File: src/rtl/ch_arbiter_if.sv
// Bundle of raw request buttons and grant/channel outputs for ch_arbiter.
// The design side uses the slave modport; the driver/observer uses master.
interface ch_arbiter_if;
    logic a_up;
    logic a_down;
    logic b_up;
    logic b_down;
    logic gnt_a;
    logic gnt_b;
    logic busy;
    logic ch_out;

    modport master (
        output a_up, a_down, b_up, b_down,
        input  gnt_a, gnt_b, busy, ch_out
    );

    modport slave (
        input  a_up, a_down, b_up, b_down,
        output gnt_a, gnt_b, busy, ch_out
    );
endinterface

File: src/rtl/ch_arbiter.sv
// Two-requester channel arbiter with input synchronisers, minimum grant hold
// time and round-robin tie breaking.
module ch_arbiter #(
    parameter int unsigned HOLD_CYCLES = 16,
    parameter int unsigned SYNC_STAGES = 2
) (
    input  logic         clk,
    input  logic         rst,
    ch_arbiter_if.slave  bus
);

    localparam int unsigned CNT_W = $clog2(HOLD_CYCLES + 1);
    localparam logic [CNT_W-1:0] HOLD_LAST = CNT_W'(HOLD_CYCLES - 1);
    localparam logic LAST_A = 1'b0;
    localparam logic LAST_B = 1'b1;

    typedef enum logic [1:0] {
        IDLE    = 2'd0,
        GRANT_A = 2'd1,
        GRANT_B = 2'd2
    } state_t;

    logic [3:0]       raw_s;
    logic [3:0]       sync_r [SYNC_STAGES];
    logic             req_a_s;
    logic             req_b_s;
    logic             hold_done_s;
    logic             enter_s;
    state_t           next_state_s;
    state_t           state_r;
    logic [CNT_W-1:0] cnt_r;
    logic             last_r;
    logic             gnt_a_r;
    logic             gnt_b_r;
    logic             busy_r;
    logic             ch_out_r;

    assign raw_s = {bus.b_down, bus.b_up, bus.a_down, bus.a_up};

    // Synchroniser chain: stage 0 samples the asynchronous buttons.
    always_ff @(posedge clk) begin
        if (rst) begin
            for (int i = 0; i < int'(SYNC_STAGES); i++) begin
                sync_r[i] <= 4'b0000;
            end
        end else begin
            sync_r[0] <= raw_s;
            for (int i = 1; i < int'(SYNC_STAGES); i++) begin
                sync_r[i] <= sync_r[i-1];
            end
        end
    end

    assign req_a_s     = sync_r[SYNC_STAGES-1][0] | sync_r[SYNC_STAGES-1][1];
    assign req_b_s     = sync_r[SYNC_STAGES-1][2] | sync_r[SYNC_STAGES-1][3];
    assign hold_done_s = (cnt_r == HOLD_LAST);

    // Next-state decision; a grant is never released before the hold expires.
    always_comb begin
        next_state_s = state_r;
        case (state_r)
            IDLE: begin
                if (req_a_s && (!req_b_s || (last_r == LAST_B))) begin
                    next_state_s = GRANT_A;
                end else if (req_b_s) begin
                    next_state_s = GRANT_B;
                end else begin
                    next_state_s = IDLE;
                end
            end
            GRANT_A: begin
                if (!hold_done_s) begin
                    next_state_s = GRANT_A;
                end else if (req_b_s) begin
                    next_state_s = GRANT_B;
                end else if (req_a_s) begin
                    next_state_s = GRANT_A;
                end else begin
                    next_state_s = IDLE;
                end
            end
            GRANT_B: begin
                if (!hold_done_s) begin
                    next_state_s = GRANT_B;
                end else if (req_a_s) begin
                    next_state_s = GRANT_A;
                end else if (req_b_s) begin
                    next_state_s = GRANT_B;
                end else begin
                    next_state_s = IDLE;
                end
            end
            default: begin
                next_state_s = IDLE;
            end
        endcase
    end

    assign enter_s = ((next_state_s == GRANT_A) && (state_r != GRANT_A)) ||
                     ((next_state_s == GRANT_B) && (state_r != GRANT_B));

    // State, hold counter, last-granted pointer and registered outputs.
    always_ff @(posedge clk) begin
        if (rst) begin
            state_r  <= IDLE;
            cnt_r    <= '0;
            last_r   <= LAST_B;
            gnt_a_r  <= 1'b0;
            gnt_b_r  <= 1'b0;
            busy_r   <= 1'b0;
            ch_out_r <= 1'b0;
        end else begin
            state_r <= next_state_s;
            if (enter_s) begin
                cnt_r  <= '0;
                last_r <= (next_state_s == GRANT_B) ? LAST_B : LAST_A;
            end else if ((next_state_s != IDLE) && !hold_done_s) begin
                cnt_r  <= cnt_r + CNT_W'(1);
                last_r <= last_r;
            end else begin
                cnt_r  <= cnt_r;
                last_r <= last_r;
            end
            gnt_a_r  <= (next_state_s == GRANT_A);
            gnt_b_r  <= (next_state_s == GRANT_B);
            busy_r   <= (next_state_s != IDLE);
            // Channel follows only the requester that owns the next grant cycle.
            ch_out_r <= ((next_state_s == GRANT_A) && req_a_s) ||
                        ((next_state_s == GRANT_B) && req_b_s);
        end
    end

    assign bus.gnt_a  = gnt_a_r;
    assign bus.gnt_b  = gnt_b_r;
    assign bus.busy   = busy_r;
    assign bus.ch_out = ch_out_r;

endmodule
File: src/flat_wrapper.sv
// flat-port wrapper written by rule: the top's interface ports become plain ports
module ch_arbiter_flat 
#(
    parameter int unsigned HOLD_CYCLES = 16,
    parameter int unsigned SYNC_STAGES = 2
)
  (clk, rst, bus_a_up, bus_a_down, bus_b_up, bus_b_down, bus_gnt_a, bus_gnt_b, bus_busy, bus_ch_out);
  ch_arbiter_if bus_i ();
  input  logic clk;
  input  logic rst;
  input wire logic [$bits(bus_i.a_up)-1:0] bus_a_up;
  input wire logic [$bits(bus_i.a_down)-1:0] bus_a_down;
  input wire logic [$bits(bus_i.b_up)-1:0] bus_b_up;
  input wire logic [$bits(bus_i.b_down)-1:0] bus_b_down;
  output wire logic [$bits(bus_i.gnt_a)-1:0] bus_gnt_a;
  output wire logic [$bits(bus_i.gnt_b)-1:0] bus_gnt_b;
  output wire logic [$bits(bus_i.busy)-1:0] bus_busy;
  output wire logic [$bits(bus_i.ch_out)-1:0] bus_ch_out;
  assign bus_i.a_up = bus_a_up;
  assign bus_i.a_down = bus_a_down;
  assign bus_i.b_up = bus_b_up;
  assign bus_i.b_down = bus_b_down;
  assign bus_gnt_a = bus_i.gnt_a;
  assign bus_gnt_b = bus_i.gnt_b;
  assign bus_busy = bus_i.busy;
  assign bus_ch_out = bus_i.ch_out;
  ch_arbiter #(.HOLD_CYCLES(HOLD_CYCLES), .SYNC_STAGES(SYNC_STAGES)) u_core (.clk(clk), .rst(rst), .bus(bus_i));
endmodule
File: config.mk
export PLATFORM = asap7
export DESIGN_NAME = ch_arbiter_flat
export DESIGN_NICKNAME = d
export VERILOG_FILES = /design/src/rtl/ch_arbiter_if.sv /design/src/rtl/ch_arbiter.sv /design/src/flat_wrapper.sv
export SDC_FILE = /design/constraint.sdc
export NUM_CORES = 1
export LEC_CHECK = 0
export BUFFER_PORTS_ARGS = -buffer_cell BUFx4_ASAP7_75t_R
export CELL_PAD_IN_SITES_DETAIL_PLACEMENT = 1
export CELL_PAD_IN_SITES_GLOBAL_PLACEMENT = 1
export CORE_ASPECT_RATIO = 0.8
export CORE_MARGIN = 1.5
export CORE_UTILIZATION = 48
export CORNER = TC
export CTS_CLUSTER_SIZE = 20
export DETAILED_ROUTE_END_ITERATION = 16
export HOLD_SLACK_MARGIN = 10.0
export PLACE_DENSITY = 0.89
export RECOVER_POWER = 100
export SLEW_MARGIN = 30
export SYNTH_ARGS = -nofsm -noshare
export SYNTH_HDL_FRONTEND = slang
export SYNTH_SLANG_ARGS = --single-unit
export TNS_END_PERCENT = 5
File: constraint.sdc
# times in ps, capacitances in fF
create_clock -name clk -period 375 [get_ports clk]
set_clock_uncertainty 20 [all_clocks]
set_input_delay 56.25 -clock clk [delete_from_list [all_inputs] [get_ports clk]]
set_output_delay 56.25 -clock clk [all_outputs]
set_load 2 [all_outputs]
==> impl_metrics.yaml, run 1 <==
synthesis:
  ys_ff_latch: 18
  synth.cell_area_sq_um: 11.6
  synth.area.top_cells: "DFFHQNx1 (45%), AND2x2 (7.5%), AO21x1 (6.0%)"
  ys_seq_area_share_pct: 45.3
  netlist.area_leader.share_pct: 45.3
  synth_fp_nets: 93
  yosysUniqueCellTypes: 25
  ys_warn_count: 1
  async_flop_share_pct: 0
  synth_area_leader_cell: "DFFHQNx1"
  synth_ff_type: "DFFHQNx1"
  syn_area_per_cell_sq_um: 0.133
  syn-instance-count: 87
route:
  dr.pass1.iters: 2
  wl_m3_um: 107
  m2Wirelength_um: 70
  routed_via_density: 5.88
  post_drt_wl_per_cell_um: 1.55
  drt-initial-drc-count: 21
  wl_um: 203
  vias: 770
  wl_m4_um: 21
  ant_nets: 0
  drc: 0
final_layout:
  final_common_cell: "DFFHQNx1"
  syn_to_final_growth_pct: 18.2
  diodes: 0
  postLayoutCellArea_sq_um: 13.7
  fin_nets: 108
  drive_above_1_share_pct: 34.7
  layout.cells.non_filler: 131
  mostFrequentLayoutCells: "DFFHQNx1 (18), INVx1 (10), AND2x2 (10)"
  fin_util_pct: 62.0
place:
  io_buffer_count: 9
  dpl-instance-area_sq_um: 13.1
  place_congestion: 0.484
  placed_cells_incl_taps: 123
  dp_slack_ps: 85.4
  dp_hpwl_um: 152
sta:
  slew_headroom_pct: 75.7
  tightest_slew_ps: 77.6
  setup_tns_ps: 0
  fin_crit_sh_pct: 78.1
  slew_viol_final: 0
  rsz0062_at_grt: "false"
  fin_ws_ps: 82.2
  fmax_ghz: 3.42
  final_hold_viol_count: 0
  final.min_clock_period_ps: 293
  setup_viol: 0
global_route:
  grt_pass1_vias: 741
  track_usage_pct: 4.29
  grt_max_degree: 13
  grt_pass1_wl_um: 323
  grt-ovfl-total: 0
power:
  p_leak_nw: 11.2
  power_density_nw_per_um2: 8720
  ir_drop_v: 0.00319
critical_path:
  crit_slowest_cell: "DFFHQNx1"
  critPathKind: "flip-flop to flip-flop"
  crit_family: "simple AND/OR/NAND/NOR gates"
  crit_chain: "OR3x1 -> NOR3x1 -> OR4x1 -> XOR2x2 -> AND2x2"
  critPathBufInv: 0
  end_kind: "flip-flop"
  cp.arrival_ps: 308
  cpPeakStageDelay_ps: 68
  crit_fanout: 8
  required_ps: 391
  startpoint_type: "flip-flop"
floorplan:
  core_area_sq_um: 22.1
  rows: 15
  die_area_sq_um: 62.8
  chipWidth_um: 8.49
  ios: 10
  initial_core_util_pct: 52.5
  die_y_um: 7.40
cts:
  tritoncts: "done"
  cts.sinks: 18
  cts_max_level: 1
  insertion_delay_ps: 46
  clk_pin_slew_ps: 31
  postCtsSetupRepairBufs: 0
  cts_buffer_depth: 2
  clockRootBuffer: "BUFx2"
  cts_buffers: 3
run:
  max_cap_violations: 0
status:
  status: "complete, no violations"
worst_hold_path:
  hold_path.class: "primary input to flip-flop"
## power breakdown
part | leakage [nW] | internal (mW) | total, mW | switching [mW]
clock network | 0.341 | 0.0131 | 0.0307 | 0.0176
registers | 4.03 | 0.0610 | 0.0647 | 0.00368
logic | 6.79 | 0.0134 | 0.0241 | 0.0106
total | 11.2 | 0.0876 | 0.120 | 0.0319
## logic make-up after synthesis
| kind of cell | synth area share, % |
|---|---|
| AND/OR/NAND/NOR | 29.9 |
| flip-flops | 45.3 |
| AO/OA/AOI/OAI | 16.0 |
| buffers and inverters | 6.04 |
| XOR/XNOR | 2.77 |
## worst paths after layout
check | slack, ps | from | cells past startpoint | end
max | 82 | u_core.cnt_r[0] | 5 | u_core.cnt_r[2]
min | 17 | rst | 2 | u_core.bus.ch_out
max reg2reg | 82 | u_core.cnt_r[0] | 5 | u_core.cnt_r[2]
min reg2reg | 29 | u_core.sync_r[0][0] | 1 | u_core.sync_r[0][4]
## layout make-up
type                    instances  area (sq um)
clock buffers                   4         0.335
repair buffers                 13          1.18
flip-flops and latches         18          5.25
well taps                      30         0.875
inverters                      10         0.437
multi-input cells              56          5.63
fillers                       162          8.38
## flip-flops by register name, summed over array words and instances (netlist names)
| name | cells |
|---|---|
| u_core.bus.busy | 1 |
| u_core.cnt_r | 5 |
| u_core.last_r | 1 |
| u_core.sync_r | 8 |
| u_core.bus.ch_out | 1 |
| u_core.state_r | 2 |
## metrics by stage
stage / power [mW] / hold slack (ps)
finish: 0.120 / 17.4
global route: 0.123 / 17.8
CTS: 0.120 / 11.5
detailed placement: 0.0907 / 29.7
global placement: 0.0901 / 28.9
floorplan: 0.0861 / 28.9
## routing by layer
| layer | GRT usage (%) | share of wire (%) | vias to the layer above |
|---|---|---|---|
| M1 | - | - | 318 |
| M2 | 7.58 | 34 | 408 |
| M3 | 9.03 | 53 | 37 |
| M4 | 2.90 | 10 | 7 |
| M5 | 1.41 | 2.0 | 0 |
| M6 | 0 | 0 | 0 |
| M7 | 0 | 0 | - |
## repair_timing
item	CTS	global route
hold endpoints to repair	0	4
hold buffers	0	4
resized for setup	0	0
## cells in the mapped netlist, drive strengths merged (2+ instances only)
cell / n
DFFHQN: 18
AND2: 10
INV: 10
AO21: 8
NOR2: 7
OR3: 5
AND3: 3
BUF: 3
NAND2: 3
OA21: 3
OAI21: 3
AOI21: 2
NOR3: 2
OR4: 2
OR5: 2
Power figures use the tool's default switching activity.
==> run 2: changes to the inputs <==
CORE_UTILIZATION = 40   (was 48)
PLACE_DENSITY = 0.8   (was 0.89)
clock period = 260 ps   (was 375 ps; I/O delays follow)
==> impl_metrics.yaml, run 2 (same netlist as run 1, synthesis figures left out) <==
critical_path:
  required_ps: 275
  end_kind: "flip-flop"
  critPathKind: "flip-flop to flip-flop"
  r2r-start: "u_core.cnt_r[0]"
  cp.depth: 5
  critPathBufInv: 0
  crit_slowest_cell: "DFFHQNx1"
  critPathLaunch: "u_core.cnt_r[0]"
  reg2reg_depth: 5
  cp.arrival_ps: 275
  crit_family: "simple AND/OR/NAND/NOR gates"
  cpPeakStageDelay_ps: 60
  startpoint_type: "flip-flop"
  crit_fanout: 7
  crit_chain: "OR3x2 -> NOR3x1 -> OR4x1 -> XOR2x2 -> AND2x2"
cts:
  insertion_delay_ps: 46
  tritoncts: "done"
  cts.sinks: 18
  cts_buffer_depth: 2
  cts_max_level: 1
  cts_buffers: 3
  clk_pin_slew_ps: 31
  clockRootBuffer: "BUFx2"
final_layout:
  diodes: 0
  layout.cells.non_filler: 152
  mostFrequentLayoutCells: "DFFHQNx1 (18), BUFx3 (14), AND2x2 (10), BUFx2 (10), INVx1 (9)"
  fin_nets: 125
  reg_top3: "u_core.sync_r: 8 flops, u_core.cnt_r: 5 flops, u_core.state_r: 2 flops"
  fill_cells: 208
  syn_to_final_growth_pct: 32.7
  drive_above_1_share_pct: 45.8
  final_common_cell: "DFFHQNx1"
  largest_register_ffs: 8
  regMostFlops: "u_core.sync_r"
sta:
  tightest_slew_ps: 66.9
  final_hold_viol_count: 0
  final.min_clock_period_ps: 259
  hold_slack_ps: 12.8
  slew_headroom_pct: 79.1
  fin_crit_sh_pct: 99.8
  fmax_ghz: 3.86
  rsz0062_at_grt: "true"
  slew_viol_final: 0
  setup_viol: 0
route:
  dr.pass1.iters: 2
  drt-initial-drc-count: 15
  wl_um: 218
  ant_nets: 0
  vias: 817
  post_drt_wl_per_cell_um: 1.43
  routed_via_density: 5.38
  drc: 0
power:
  power_density_nw_per_um2: 11700
  ir_drop_v: 0.00221
  p_leak_nw: 14.3
run:
  max_cap_violations: 0
global_route:
  grt_pass1_wl_um: 382
  grt-ovfl-total: 0
  track_usage_pct: 4.34
  grt.busiest_layer: "M3"
  use_m2_pct: 8.14
  m3_usage_pct: 9.56
  grt_pass1_vias: 887
  grt_max_degree: 13
  use_m4_pct: 2.73
floorplan:
  die_area_sq_um: 70.5
  chipWidth_um: 9.02
  initial_core_util_pct: 42.1
  die_y_um: 7.81
  rows: 17
  core_area_sq_um: 27.5
  ios: 10
place:
  placed_cells_incl_taps: 138
  dp_hpwl_um: 167
  place_congestion: 0.482
  io_buffer_count: 9
status:
  status: "complete, no violations"
worst_hold_path:
  hold_path_startpoint: "bus_a_down"
  hold_path.class: "primary input to flip-flop"
  hold_depth: 3
-- run 2: what timing repair did --
item	CTS	global route
gates cloned	0	0
hold buffers	5	1
hold endpoints to repair	12	1
pin swaps	2	3
gates resized for setup	0	1
setup endpoints to repair	3	7
setup buffers	4	0
-- run 2: per-stage QoR --
step | util [%] | setup WS [ps] | TNS, ps | instance area, sq um | power [mW]
final | 55.9 | 0.612 | 0 | 15.4 | 0.180
after floorplan | - | -3.98 | -10.4 | 11.6 | 0.124
after global routing | 55.9 | -7.76 | -26.4 | 15.4 | 0.186
after global placement | 51.9 | 0.323 | 0 | 14.3 | 0.135
after detailed placement | 51.9 | -4.05 | -4.38 | 14.3 | 0.136
after CTS | 55.7 | 0.663 | 0 | 15.3 | 0.181
-- run 2: power by group --
| part | leakage, nW | internal [mW] | switching, mW |
|---|---|---|---|
| Combinational | 9.93 | 0.0247 | 0.0190 |
| Sequential | 4.03 | 0.0880 | 0.00331 |
| Clock | 0.341 | 0.0189 | 0.0256 |
-- run 2: area by class of cell --
type                            instances  area (sq um)  area share [%]
Timing Repair Buffer                   30          2.71            17.6
Inverter                               10         0.452            2.94
Tap cell                               34         0.991            6.45
Clock buffer                            4         0.335            2.18
Multi-Input combinational cell         56          5.64            36.7
Sequential cell                        18          5.25            34.1
-- run 2: metal layers --
layer,routed length [um],vias to the layer above,part of all wire (%)
M5,2,0,0.92
M1,-,352,-
M2,84,423,39
M6,0,0,0
M3,111,38,51
M4,19,4,8.7
M7,0,-,0
-- run 2: worst register-to-register path, stage by stage, from the launching register on --
cell      delay (ps)
DFFHQNx1          60
OR3x2             27
NOR3x1            33
OR4x1             54
XOR2x2            38
AND2x2            19
-- run 2: worst paths after layout --
check	endpoint	slack [ps]
worst max-delay path	u_core.cnt_r[2]	0.6
worst min-delay path	u_core.sync_r[0][1]	13
worst max register to register	u_core.cnt_r[2]	0.6
worst min register to register	u_core.sync_r[0][6]	29
